### config.mk
export PLATFORM = asap7
export DESIGN_NAME = snn_layer_engine
export DESIGN_NICKNAME = d
export VERILOG_FILES = /design/src/rtl/snn_layer_engine.sv
export SDC_FILE = /design/constraint.sdc
export NUM_CORES = 1
export LEC_CHECK = 0
export BUFFER_PORTS_ARGS = -buffer_cell BUFx2_ASAP7_75t_R
export CAP_MARGIN = 20
export CORE_ASPECT_RATIO = 1.4
export CORE_MARGIN = 0.75
export CORE_UTILIZATION = 45
export CORNER = TC
export DETAILED_ROUTE_END_ITERATION = 7
export MAX_ROUTING_LAYER = M5
export PLACE_DENSITY = 0.69
export SYNTH_ARGS = -nofsm -noshare
export SYNTH_HDL_FRONTEND = slang
export SYNTH_SLANG_ARGS = --single-unit
### constraint.sdc
# times in ps, capacitances in fF
create_clock -name clk -period 1360 [get_ports clk]
set_input_delay 204 -clock clk [delete_from_list [all_inputs] [get_ports clk]]
set_output_delay 204 -clock clk [all_outputs]
set_load 0.5 [all_outputs]
### src/rtl/snn_layer_engine.sv
// Spiking layer engine: nibble-sum features -> spikes -> shift-weighted saturating neuron sums -> argmax.
// Optional SNN_SPIKE_SKIP_EN skips fetching weight words whose inputs did not spike.
module snn_layer_engine #(
  parameter int N_IN    = 4,
  parameter int N_OUT   = 2,
  parameter int IN_W    = 8,
  parameter int WW      = 4,
  parameter int DW      = 8,
  parameter int ACC_W   = 12,
  parameter int ADDR_W  = 6,
  parameter int TH      = 1,
  parameter int TIMEOUT = 16
) (
  input  logic                                        clk,
  input  logic                                        rst,
  input  logic                                        start,
  input  logic [N_IN*IN_W-1:0]                        in_vec,
  output logic                                        w_req,
  output logic [ADDR_W-1:0]                           w_addr,
  input  logic                                        w_valid,
  input  logic [DW-1:0]                               w_data,
  output logic                                        busy,
  output logic [N_IN-1:0]                             spike_out,
  output logic [N_OUT*ACC_W-1:0]                      acc_out,
  output logic [((N_OUT > 1) ? $clog2(N_OUT) : 1)-1:0] prediction,
  output logic                                        err,
  output logic                                        done
);
  localparam int WPW   = DW / WW;
  localparam int NW    = (N_IN * N_OUT + WPW - 1) / WPW;
  localparam int PW    = (N_OUT > 1) ? $clog2(N_OUT) : 1;
  localparam int SHW   = ACC_W + 2 ** (WW - 1);
  localparam int SUM_W = ACC_W + $clog2(WPW + 2);
  localparam int TCW   = $clog2(TIMEOUT + 1);
  localparam logic [ACC_W-1:0] ACC_MAX = '1;

  typedef enum logic [2:0] {S_IDLE, S_L1, S_REQ, S_WAIT, S_ARG, S_DONE} state_t;

  state_t                  r_state;
  logic [N_IN*IN_W-1:0]    r_in;
  logic [ACC_W-1:0]        r_feat [N_IN];
  logic [N_IN-1:0]         r_spike;
  logic [ACC_W-1:0]        r_acc [N_OUT];
  logic [PW-1:0]           r_pred;
  logic [ADDR_W-1:0]       r_word;
  logic [ADDR_W-1:0]       r_addr;
  logic [TCW-1:0]          r_wcnt;
  logic                    r_req, r_busy, r_err, r_done;

  logic [ACC_W-1:0]        w_feat [N_IN];
  logic [N_IN-1:0]         w_spike;
  logic [NW-1:0]           w_need;
  logic                    w_first_found, w_next_found;
  logic [ADDR_W-1:0]       w_first, w_next;
  logic [SUM_W-1:0]        w_sum [N_OUT];
  logic [ACC_W-1:0]        w_acc_next [N_OUT];
  logic [ACC_W-1:0]        w_best;
  logic [PW-1:0]           w_pred;

  // Positive shifts are done wide and clamped; negative shifts are logical right shifts.
  function automatic logic [ACC_W-1:0] sat_shift(input logic [ACC_W-1:0] x,
                                                 input logic signed [WW-1:0] w);
    logic [SHW-1:0] wide;
    logic [WW:0]    mag;
    wide = '0;
    mag  = '0;
    if (!w[WW-1]) begin
      wide = SHW'(x) << w[WW-2:0];
      sat_shift = (|wide[SHW-1:ACC_W]) ? ACC_MAX : wide[ACC_W-1:0];
    end else begin
      mag = -{w[WW-1], w};
      sat_shift = x >> mag;
    end
  endfunction

  function automatic logic [ACC_W-1:0] sat_acc(input logic [SUM_W-1:0] s);
    sat_acc = (|s[SUM_W-1:ACC_W]) ? ACC_MAX : s[ACC_W-1:0];
  endfunction

  always_comb begin
    for (int i = 0; i < N_IN; i++) begin
      w_feat[i]  = ACC_W'(r_in[i*IN_W +: IN_W/2]) + ACC_W'(r_in[i*IN_W + IN_W/2 +: IN_W/2]);
      w_spike[i] = w_feat[i] > ACC_W'(TH);
    end
  end

  always_comb begin
    w_need = '0;
    for (int i = 0; i < N_IN; i++) begin
      for (int j = 0; j < N_OUT; j++) begin
`ifdef SNN_SPIKE_SKIP_EN
        w_need[(i*N_OUT+j)/WPW] = w_need[(i*N_OUT+j)/WPW] | w_spike[i];
`else
        w_need[(i*N_OUT+j)/WPW] = 1'b1;
`endif
      end
    end
  end

  // Descending scan leaves the lowest qualifying word index in each result.
  always_comb begin
    w_first_found = 1'b0;
    w_first       = '0;
    w_next_found  = 1'b0;
    w_next        = '0;
    for (int n = NW - 1; n >= 0; n--) begin
      if (w_need[n]) begin
        w_first_found = 1'b1;
        w_first       = ADDR_W'(n);
        if (n > int'(r_word)) begin
          w_next_found = 1'b1;
          w_next       = ADDR_W'(n);
        end
      end
    end
  end

  always_comb begin
    for (int j = 0; j < N_OUT; j++) w_sum[j] = SUM_W'(r_acc[j]);
    for (int i = 0; i < N_IN; i++) begin
      for (int j = 0; j < N_OUT; j++) begin
        if (int'(r_word) == (i*N_OUT+j)/WPW && r_spike[i])
          w_sum[j] = w_sum[j] + SUM_W'(sat_shift(r_feat[i],
                       w_data[DW-1-((i*N_OUT+j)%WPW)*WW -: WW]));
      end
    end
    for (int j = 0; j < N_OUT; j++) w_acc_next[j] = sat_acc(w_sum[j]);
  end

  always_comb begin
    w_pred = '0;
    w_best = r_acc[0];
    for (int j = 1; j < N_OUT; j++) begin
      if (r_acc[j] > w_best) begin
        w_best = r_acc[j];
        w_pred = PW'(j);
      end
    end
  end

  always_ff @(posedge clk) begin
    if (r_state == S_IDLE && start) r_in <= in_vec;
    if (r_state == S_L1)
      for (int i = 0; i < N_IN; i++) r_feat[i] <= w_feat[i];
  end

  always_ff @(posedge clk) begin
    if (rst) begin
      r_state <= S_IDLE;
      r_req   <= 1'b0;
      r_addr  <= '0;
      r_busy  <= 1'b0;
      r_spike <= '0;
      r_pred  <= '0;
      r_err   <= 1'b0;
      r_done  <= 1'b0;
      r_word  <= '0;
      r_wcnt  <= '0;
      for (int j = 0; j < N_OUT; j++) r_acc[j] <= '0;
    end else begin
      r_done <= 1'b0;
      case (r_state)
        S_IDLE: if (start) begin
          for (int j = 0; j < N_OUT; j++) r_acc[j] <= '0;
          r_err   <= 1'b0;
          r_busy  <= 1'b1;
          r_state <= S_L1;
        end
        S_L1: begin
          r_spike <= w_spike;
          if (w_first_found) begin
            r_word  <= w_first;
            r_addr  <= w_first;
            r_req   <= 1'b1;
            r_state <= S_REQ;
          end else begin
            r_state <= S_ARG;
          end
        end
        S_REQ: begin
          r_req   <= 1'b0;
          r_addr  <= '0;
          r_wcnt  <= '0;
          r_state <= S_WAIT;
        end
        S_WAIT: if (w_valid) begin
          for (int j = 0; j < N_OUT; j++) r_acc[j] <= w_acc_next[j];
          if (w_next_found) begin
            r_word  <= w_next;
            r_addr  <= w_next;
            r_req   <= 1'b1;
            r_state <= S_REQ;
          end else begin
            r_state <= S_ARG;
          end
        end else if (r_wcnt == TCW'(TIMEOUT - 1)) begin
          for (int j = 0; j < N_OUT; j++) r_acc[j] <= '0;
          r_err   <= 1'b1;
          r_pred  <= '0;
          r_busy  <= 1'b0;
          r_done  <= 1'b1;
          r_state <= S_DONE;
        end else begin
          r_wcnt <= r_wcnt + 1'b1;
        end
        S_ARG: begin
          r_pred  <= w_pred;
          r_busy  <= 1'b0;
          r_done  <= 1'b1;
          r_state <= S_DONE;
        end
        S_DONE:  r_state <= S_IDLE;
        default: r_state <= S_IDLE;
      endcase
    end
  end

  assign w_req      = r_req;
  assign w_addr     = r_addr;
  assign busy       = r_busy;
  assign spike_out  = r_spike;
  assign prediction = r_pred;
  assign err        = r_err;
  assign done       = r_done;

  for (genvar j = 0; j < N_OUT; j++) begin : g_acc
    assign acc_out[j*ACC_W +: ACC_W] = r_acc[j];
  end

endmodule

Yosys cells after proc, flatten, opt, wreduce, memory -nomap -nowiden
Memory sizes are Yosys's and may differ from the RTL's.
Cells that the tools add are included.

word-level totals
  bits in registers = 61
  memory bits (writable) = 44
  input bits = 44
  output and inout port bits = 39
  word-level logic and storage cells = 195
  memories = 2

cells by class
  $add $sub $neg = 15
  $lt $le $gt $ge = 8
  equality and inequality tests = 15
  shift-type cells = 16
  mux-type cells = 89
  bitwise operators = 6
  reductions and logical operators = 33

memory list
  name    words  bits a word  read ports  clocked after memory_dff  write ports  RTL line  text
  r_acc   2      12           2           0                         2            43        logic [ACC_W-1:0] r_acc [N_OUT];
  r_feat  4      5            4           0                         4            41        logic [ACC_W-1:0] r_feat [N_IN];

operator list
  cell                count
  $mux 12             32
  $shl 12x3->20       8
  $shr 12x5->12       8
  $add 14x12->14      6
  $mux 14             6
  $reduce_or 8->1     8
  $mux 1              29
  $add 12x12->13      2
  $mux 13             2
  $mux 6              4
  $pmux 6 s2          2
  $add 4x4->5         4
  $gt 5x1->1 const B  4
  $pmux 3 s5          1
  $reduce_and 3->1    5
  $eq 6x3->1 const B  2
  $gt 12x12->1        1
  $gt 2x6->1 const A  2
  $mux 3              4
  $ne 2x2->1 const B  6
  $mux 5              2
  $neg 5->5           2
  $pmux 5 s2          1
  $reduce_bool 2->1   5
  other kinds (19)    36

Logic depth before layout (Yosys ltp)
Gate-level depths: netlist of run 1.
An unclocked memory read counts as a cell.

  depth in word-level cells = 18
  mapped depth = 38
  mapped depth without buffers = 35

Worst setup path after synthesis of run 1
Ideal clock, no wire load.

  path type = input port to flip-flop
  start = input port w_data[2]
  end = memory r_acc[1][10] (netlist: r_acc[0][22])
  arrival = 1,208.3 ps
  setup slack = 131.4 ps
  stages = 37
  path through = BUFx3 -> OR2x2 -> BUFx2 -> OR4x1 -> AOI21x1 -> FAx1 -> AND2x2 -> AO21x1 -> INVx1 -> FAx1 -> INVx1 -> FAx1 -> INVx1 -> FAx1 -> FAx1 -> AO21x1 -> INVx1 -> FAx1 -> INVx1 -> FAx1 -> FAx1 -> INVx1 -> AO211x2 -> AND2x2 -> MAJx2 -> MAJx2 -> MAJx2 -> FAx1 -> AO21x1 -> NAND2x1 -> AND2x2 -> AND3x1 -> AO32x1 -> OA31x2 -> BUFx6f -> AND2x2 -> AO221x2

RTL lines
  what             RTL line  text
  start, declared  21        input logic [DW-1:0] w_data,
  end, declared    43

==> flow_summary.ini, run 1 <==
[status]
status = finished clean

[worst_setup_path]
crit_path_end_kind = register
crit_path_top_delay_cell = FAx1
r2r-end = r_acc[0][9]
reg2reg_setup_slack_ps = 202
timing.rr.start = r_feat[0][1]
worstSetupEndpoint = r_acc[0][12]
worst_ep_required_time_ps = 1403
start_kind = input pin
timing.critical_path.from = w_data[1]
crit_path_frequent_cell = FAx1
criticalPathCategory = input pin to register
cp.arrival_ps = 1292
critPathMaxFanout = 14
r2r_cells = 34
largest_stage_delay_on_the_critical_path_ps = 58

[pwr]
total_power_uw = 374.3
power-per-cell-area_nw_per_um2 = 1943
leakagePower_uw = 0.1801
ir_worst_vdd_mv = 0.8457

[logic_synthesis]
postSynthAreaPerCell_sq_um = 0.1147
dominant_combinational_cell_family_by_area_after_synthesis = compound AO/OA/AOI/OAI gates
yosys_most_used_dff = DFFHQNx1
synth-xor-area-share_pct = 5.957
ys_ff_latch = 97
asyncSetResetFlopFracSynth_pct = 0
synthAdderAreaFrac_pct = 9.076
syn-cell-area_sq_um = 186.0
synthDistinctLibCells = 45
syn_inst = 1622
synth_simple_gate_area_share_pct = 28.40
ys_seq_area_share_pct = 15.20
synth_compound_area_share_pct = 32.97
ys_warns = 1

[clock_network]
tritoncts = built
cts_hold_buffers = 0
clk_latency_ps = 60
root_buffer = BUFx8
clk_pin_slew_ps = 22
cts_buffers = 9
clock_path_buffers = 2
post_cts.repair.setup_buffers = 0
numClockSinks = 97
cts.htree.levels = 3
cts.repair.resized = 0

[detailed_routing]
drt.antenna.violating_nets = 0
dr_wl_m4_um = 376
drc_errors = 0
m3WireLength_um = 2409
first_pass_iteration_count_of_the_detailed_router = 4
wl_m2_um = 1518
drt_wl_total_um = 4463
routed-via-count = 14810
wl_per_cell_um = 2.489
vias_per_cell = 8.260
drtIter0Drc = 402

[hold_path]
worst_hold_path_type = register to register

[die]
core_area_sq_um = 408.0
floorplan.initialDensity_pct = 45.59
fp.dieArea_sq_um = 477.5
fp.dieH_um = 25.56
placementRows = 88
boundaryPins = 83
die_w_um = 18.68

[layout]
filler_cell_count = 2120
multi_input_comb_area_sq_um = 142.1
final-seq-area_sq_um = 28.29
finalNetCount = 1713
layout_area_overhead_pct = 3.527
diodes = 0
drive_gt1_share_pct = 35.19
fin_util_pct = 47.20
final_design_area_no_fill_sq_um = 192.6

[placed_design]
port_buffers = 78
gp_congestion = 0.6970
dpl-instance-area_sq_um = 189.6
dpl.hpwl_um = 3598

[global_route]
first_global_vias = 13480
wire_length_of_the_first_global_routing_pass_um = 6887
grt_start_max_net_pins = 66
track_usage_pct = 14.67
overflow = 0

[sta]
timing.final.crit_period_ps = 1248
fmax_ghz = 0.8010
finalMaxSlewViolations = 0
fin_worst_skew_ps = 5.589
tightest_slew_ps = 210.3
relSlewSlack_pct = 34.27
final_layout_setup_total_negative_slack_ps = 0
finalSetupViolCount = 0
min_period_over_period_pct = 91.80
hold_viol = 0
rsz0062_at_grt = false

[run]
max_cap_violations = 0
## cell families (layout without fill, tap and decap cells)
group / after synthesis / after routing
and+or+nand+nor: 573 / 573
AOI/OAI and AO/OA: 515 / 515
buffers and inverters: 270 / 262
adders and majority gates: 97 / 97
DFF: 97 / 97
xor gates and xnor gates: 69 / 69
other: 1 / 4
## power breakdown
group | total, uW | internal [uW] | switching (uW)
Combinational | 179 | 77.2 | 102
Sequential | 133 | 107 | 26.2
Clock | 62.2 | 26.5 | 35.7
## layout make-up
class,count,area share [%]
Clock buffer,9,0.8176
Clock inverter,7,0.7343
Inverter,150,3.407
Multi-Input combinational cell,1254,73.80
Sequential cell,97,14.69
Tap cell,176,2.665
Tie cell,4,0.09085
Timing Repair Buffer,96,3.800
## worst min-delay path by stage
stage                     start    to  slack (ps)  cells past startpoint
after floorplan            busy  busy          57                      1
after global placement     busy  busy          59                      1
after detailed placement   busy  busy          58                      1
after CTS                  busy  busy          60                      1
after global routing       busy  busy          62                      1
final                      busy  busy          59                      1
## flip-flops by register name, indices dropped and copies added (netlist names)
signal      cells
busy            1
done            1
err             1
prediction      1
r_acc          24
r_feat         20
r_in           32
r_state         3
r_wcnt          5
r_word          2
spike_out       4
w_addr          2
w_req           1
## metal layers
metal / GRT usage [%] / share of wire [%] / vias up
M1: - / - / 5574
M2: 24.04 / 34 / 8263
M3: 25.34 / 54 / 873
M4: 1.794 / 8.4 / 101
M7: - / 0 / -
M6: - / 0 / 0
M5: 2.922 / 3.5 / 0
## worst max-delay path, delay by kind of cell
family          cells  cell delay (ps)
fa+ha+maj          12              420
compound gates      9              266
buf+inv             8              201
simple gates        7              194
## placed cells by master (no fill, tap or decap), types with 14 or more instances in the layout
cell / n
FAx1: 57
OR3x1: 49
AND3x1: 61
OR2x2: 34
AOI211x1: 15
OA22x2: 16
XNOR2x2: 54
DFFHQNx1: 97
AND4x1: 22
BUFx3: 17
AO221x1: 16
XOR2x2: 14
INVx1: 150
AOI21x1: 35
AO21x1: 151
AO32x1: 35
OA211x2: 44
OA21x2: 99
OAI21x1: 25
BUFx2: 78
MAJx2: 40
NAND2x1: 123
OR4x1: 28
NOR2x1: 100
AND2x2: 117
OAI22x1: 18
## synth_stat cells, types with 35 or more instances
master | instances | area, sq um
OA211x2 | 44 | 5.132
XNOR2x2 | 54 | 8.661
FAx1 | 57 | 11.63
BUFx2 | 114 | 8.311
INVx1 | 150 | 6.561
OR3x1 | 49 | 4.287
DFFHQNx1 | 97 | 28.29
AND3x1 | 61 | 5.336
AND2x2 | 117 | 10.24
MAJx2 | 40 | 5.249
NAND2x1 | 123 | 10.76
NOR2x1 | 100 | 8.748
OA21x2 | 99 | 10.10
AOI21x1 | 35 | 4.082
AO32x1 | 35 | 4.082
AO21x1 | 151 | 13.21
## per-stage QoR
| step | hold slack [ps] | std cells | setup WS (ps) |
|---|---|---|---|
| 6_report | 58.50 | 1793 | 111.5 |
| 5_1_grt | 61.57 | 1793 | 58.23 |
| 4_1_cts | 59.58 | 1793 | 113.1 |
| 3_5_place_dp | 58.14 | 1777 | 48.28 |
| 3_3_place_gp | 59.03 | 1777 | 65.49 |
| 2_1_floorplan | 56.62 | 1625 | 131.4 |
(Power assumes the default switching activity.)
==> inputs of run 2 (changes only) <==
clock period = 1555 ps   (was 1360 ps; I/O delays follow)
==> run 2 against run 1 <==
Design area shrank 0.36%. Global-route usage hardly changed. Combinational power down 13%. Critical path type unchanged. Largest cell class unchanged. Critical path depth did not move. Sequential share of layout area up 0.052 points. Setup slack improved by 120 ps.
==> flow_summary.ini, run 2 (same netlist as run 1, synthesis figures left out) <==
[worst_setup_path]
reg2reg_setup_slack_ps = 366
r2r-end = r_acc[0][9]
largest_stage_delay_on_the_critical_path_ps = 79
timing.rr.start = r_feat[0][4]
start_kind = input pin
crit_path_top_delay_cell = BUFx2
crit_path_end_kind = register
r2r_cells = 34
worst_ep_required_time_ps = 1599
criticalPathCategory = input pin to register
cp.arrival_ps = 1371
critPathMaxFanout = 47

[placed_design]
gp_congestion = 0.6939
dpl.hpwl_um = 3604
pre_cts_slack_ps = 180.1
port_buffers = 78
dpl-instance-area_sq_um = 189.0

[die]
placementRows = 88
fp.dieH_um = 25.56
die_w_um = 18.68
boundaryPins = 83
floorplan.initialDensity_pct = 45.59
core_area_sq_um = 408.0
fp.dieArea_sq_um = 477.5

[hold_path]
worst_hold_path_type = register to register
timing.hold.worst_endpoint = busy
holdCritStartpoint = busy
holdPathStages = 1

[clock_network]
root_buffer = BUFx8
clk_pin_slew_ps = 22
clock_path_buffers = 2
numClockSinks = 97
cts_buffers = 9
tritoncts = built
cts.repair.resized = 0
cts.htree.levels = 3
clk_latency_ps = 60
post_cts.repair.setup_buffers = 0
cts_hold_buffers = 0

[layout]
finalNetCount = 1707
largest_register = r_in
filler_cell_count = 2105
final_design_area_no_fill_sq_um = 191.9
diodes = 0
final_common_cell = AO21x1
biggestRegsByFlops = r_in: 32 flops, r_acc: 24 flops, r_feat: 20 flops
drive_gt1_share_pct = 34.95
fin_util_pct = 47.03
largest_register_ff_count = 32
layout_common_cells = AO21x1, INVx1, NAND2x1
layout_area_overhead_pct = 3.159

[detailed_routing]
routed-via-count = 14720
drt_wl_total_um = 4453
drtIter0Drc = 445
drc_errors = 0
first_pass_iteration_count_of_the_detailed_router = 4
drt.antenna.violating_nets = 0
wl_per_cell_um = 2.492
vias_per_cell = 8.234

[sta]
setup_ws_ps = 228.3
finalSetupViolCount = 0
fmax_ghz = 0.7537
finalMaxSlewViolations = 0
relSlewSlack_pct = 33.20
hold_viol = 0
timing.final.crit_period_ps = 1327
tightest_slew_ps = 213.8
rsz0062_at_grt = false
min_period_over_period_pct = 85.32
final_layout_setup_total_negative_slack_ps = 0
fin_worst_skew_ps = 6.013

[pwr]
ir_worst_vdd_mv = 0.7517
power-per-cell-area_nw_per_um2 = 1713
leakagePower_uw = 0.1795

[global_route]
grt_start_max_net_pins = 66
first_global_vias = 13360
track_usage_pct = 14.65
overflow = 0
wire_length_of_the_first_global_routing_pass_um = 6881

[status]
status = finished clean

[run]
max_cap_violations = 0
## run 2: changes by cell type in the layout (fill, tap and decap cells not counted), sizes merged
cell and delta:
BUF -6, CKINVDC -1, INV +1
## run 2: area by class of cell
type / instances / area, sq um / area share, %
sequential: 97 / 28.29 / 14.74
tie: 4 / 0.1750 / 0.09117
multi-input combinational: 1254 / 142.1 / 74.06
inverter: 150 / 6.561 / 3.419
tap: 176 / 5.132 / 2.674
timing repair buffer: 90 / 6.736 / 3.510
clock inverter: 7 / 1.312 / 0.6838
clock buffer: 9 / 1.575 / 0.8205
## run 2: power breakdown
group / leakage [uW] / internal [uW] / switching [uW]
Clock: 0.00349 / 23.9 / 32.4
Sequential: 0.0218 / 93.4 / 24.3
Combinational: 0.154 / 67.0 / 87.5
Total: 0.180 / 184 / 144
## run 2: critical path, delay by kind of cell
family	cells	cell delay [ps]
compound gates	12	373
buf+inv	7	203
fa+ha+maj	9	283
simple gates	8	255
## run 2: per-layer routing
metal,wire length [um],vias to the layer above,track usage (%)
M7,0,-,-
M6,0,0,-
M5,161,0,2.724
M4,348,106,1.595
M3,2395,909,25.61
M2,1547,8138,23.99
M1,-,5562,-
## run 2: how the worst max path moves through the flow
stage	startpoint	end	slack (ps)	depth (start not counted)
2_1_floorplan	w_data[2]	r_acc[0][22]	297	37
3_3_place_gp	w_data[5]	r_acc[0][9]	189	36
3_5_place_dp	w_data[5]	r_acc[0][9]	180	36
4_1_cts	w_data[5]	r_acc[0][9]	246	36
5_1_grt	w_data[5]	r_acc[0][9]	193	36
6_report	w_data[5]	r_acc[0][9]	228	36
## run 2: per-stage QoR
step	hold WS [ps]	power (uW)	cells
after global placement	61.77	272.5	1771
after detailed placement	61.43	273.5	1771
after global routing	63.85	338.3	1787
after CTS	62.45	327.5	1787
after floorplan	56.62	253.6	1625
final	60.65	328.8	1787
==> inputs of run 3 (changes only) <==
CORE_UTILIZATION = 50   (was 45)
PLACE_DENSITY = not set   (was 0.69)
PLACE_DENSITY_LB_ADDON = 0.05   (was not set)
SETUP_SLACK_MARGIN = 15.0   (was not set)
==> run 3 against run 2 <==
Sequential cell count unchanged. Sequential power about the same. Combinational power about the same. Non-clock buffer count up 2. Clock skew up 0.32 ps. Critical path depth unchanged. Largest cell class unchanged.
==> flow_summary.ini, run 3 (same netlist as run 1, synthesis figures left out) <==
[detailed_routing]
wl_per_cell_um = 2.579
routed-via-count = 14540
vias_per_cell = 8.162
drt_wl_total_um = 4593
m3WireLength_um = 2436
wl_m2_um = 1703
first_pass_iteration_count_of_the_detailed_router = 4
drc_errors = 0
drt.antenna.violating_nets = 0
dr_wl_m4_um = 330
drtIter0Drc = 399

[pwr]
share_of_total_power_consumed_by_net_switching_pct = 43.96
clock_power_share_pct = 17.1
netSwitchingPower_uw = 144.7
internal_power_uw = 184.2
power-per-cell-area_nw_per_um2 = 1711
leakagePower_uw = 0.1797
power_frac_seq_pct = 35.8
ir_worst_vdd_mv = 0.7954
combinationalPowerShare_pct = 47.1

[clock_network]
cts_hold_buffers = 0
numClockSinks = 97
cts.htree.levels = 3
tritoncts = built
clock_path_buffers = 2
root_buffer = BUFx8
cts.repair.resized = 0
post_cts.repair.setup_buffers = 0
clk_latency_ps = 60
cts_buffers = 9
clk_pin_slew_ps = 22

[worst_setup_path]
worst_ep_required_time_ps = 1602
largest_stage_delay_on_the_critical_path_ps = 70
crit_path_end_kind = register
crit_path_top_delay_cell = INVx1
criticalPathCategory = input pin to register
cp.arrival_ps = 1384
critPathMaxFanout = 23
start_kind = input pin

[die]
core_area_sq_um = 368.6
fp.dieArea_sq_um = 432.9
placementRows = 84
die_w_um = 17.80
boundaryPins = 83
floorplan.initialDensity_pct = 50.46
fp.dieH_um = 24.32

[global_route]
overflow = 0
wire_length_of_the_first_global_routing_pass_um = 7016
grt_start_max_net_pins = 66
track_usage_pct = 16.50
first_global_vias = 13120

[run]
max_cap_violations = 0

[sta]
tightest_slew_ps = 218.6
min_period_over_period_pct = 86.00
finalSetupViolCount = 0
rsz0062_at_grt = false
fmax_ghz = 0.7478
finalMaxSlewViolations = 0
relSlewSlack_pct = 31.70
timing.final.crit_period_ps = 1337
hold_viol = 0
fin_worst_skew_ps = 6.337
final_layout_setup_total_negative_slack_ps = 0

[layout]
drive_gt1_share_pct = 35.03
final_common_cell = AO21x1
final_cells = 1781
finalNetCount = 1709
largest_register = r_in
biggestRegsByFlops = r_in: 32 flops, r_acc: 24 flops, r_feat: 20 flops
layout_common_cells = AO21x1, INVx1, NAND2x1
largest_register_ff_count = 32
diodes = 0
final_design_area_no_fill_sq_um = 192.3
layout_area_overhead_pct = 3.362

[placed_design]
dpl.hpwl_um = 3698
gp_congestion = 0.6721
port_buffers = 78
dpl-instance-area_sq_um = 189.0
dpl.cell_count = 1765

[hold_path]
worst_hold_path_type = register to register

[status]
status = finished clean
[run 3: final cells by class]
cell class | count | area [sq um]
fillers | 2144 | 176.4
multi-input cells | 1254 | 142.1
flip-flops and latches | 97 | 28.29
repair buffers | 92 | 6.911
inverters | 150 | 6.561
well taps | 168 | 4.899
clock inverters | 7 | 1.750
clock buffers | 9 | 1.575
tie cells | 4 | 0.1750
[run 3: power groups by stage]
stage               registers, uW  logic, uW  clock network (uW)
floorplan                     109        145                   0
global placement              121        153                   0
CTS                           118        154                57.2
global route                  119        162                59.1
detailed placement            121        154                   0
finish                        118        155                56.3
[run 3: path summary, 6_finish.rpt]
| kind | startpoint | endpoint | slack (ps) | cells after the start |
|---|---|---|---|---|
| max | w_data[4] | r_acc[0][9] | 218 | 36 |
| min | busy | busy | 60 | 1 |
| max reg2reg | r_feat[0][4] | r_acc[0][9] | 361 | 34 |
| min reg2reg | busy | busy | 60 | 1 |
[run 3: layer usage]
layer | part of all wire (%) | global-route usage (%) | vias up
M7 | 0 | - | -
M6 | 0 | - | 0
M5 | 2.7 | 2.668 | 0
M4 | 7.2 | 1.855 | 67
M3 | 53 | 28.35 | 777
M2 | 37 | 28.08 | 8127
M1 | - | - | 5565
[run 3: per-stage QoR]
stage	power [uW]	setup WS [ps]	hold slack, ps	util (%)
floorplan	253.6	297.2	56.62	-
global placement	274.2	177.0	58.99	51.26
detailed placement	274.8	161.4	60.37	51.26
CTS	329.3	227.8	61.05	52.16
global route	339.8	181.8	63.75	52.16
finish	329.1	217.7	60.18	52.16
[run 3: critical path, delay by kind of cell]
| kind | cells | cell delay, ps |
|---|---|---|
| adder cells (fa/ha/maj) | 8 | 252 |
| AO/OA/AOI/OAI | 14 | 463 |
| buffers and inverters | 6 | 179 |
| XOR/XNOR | 1 | 43 |
| AND/OR/NAND/NOR | 7 | 203 |
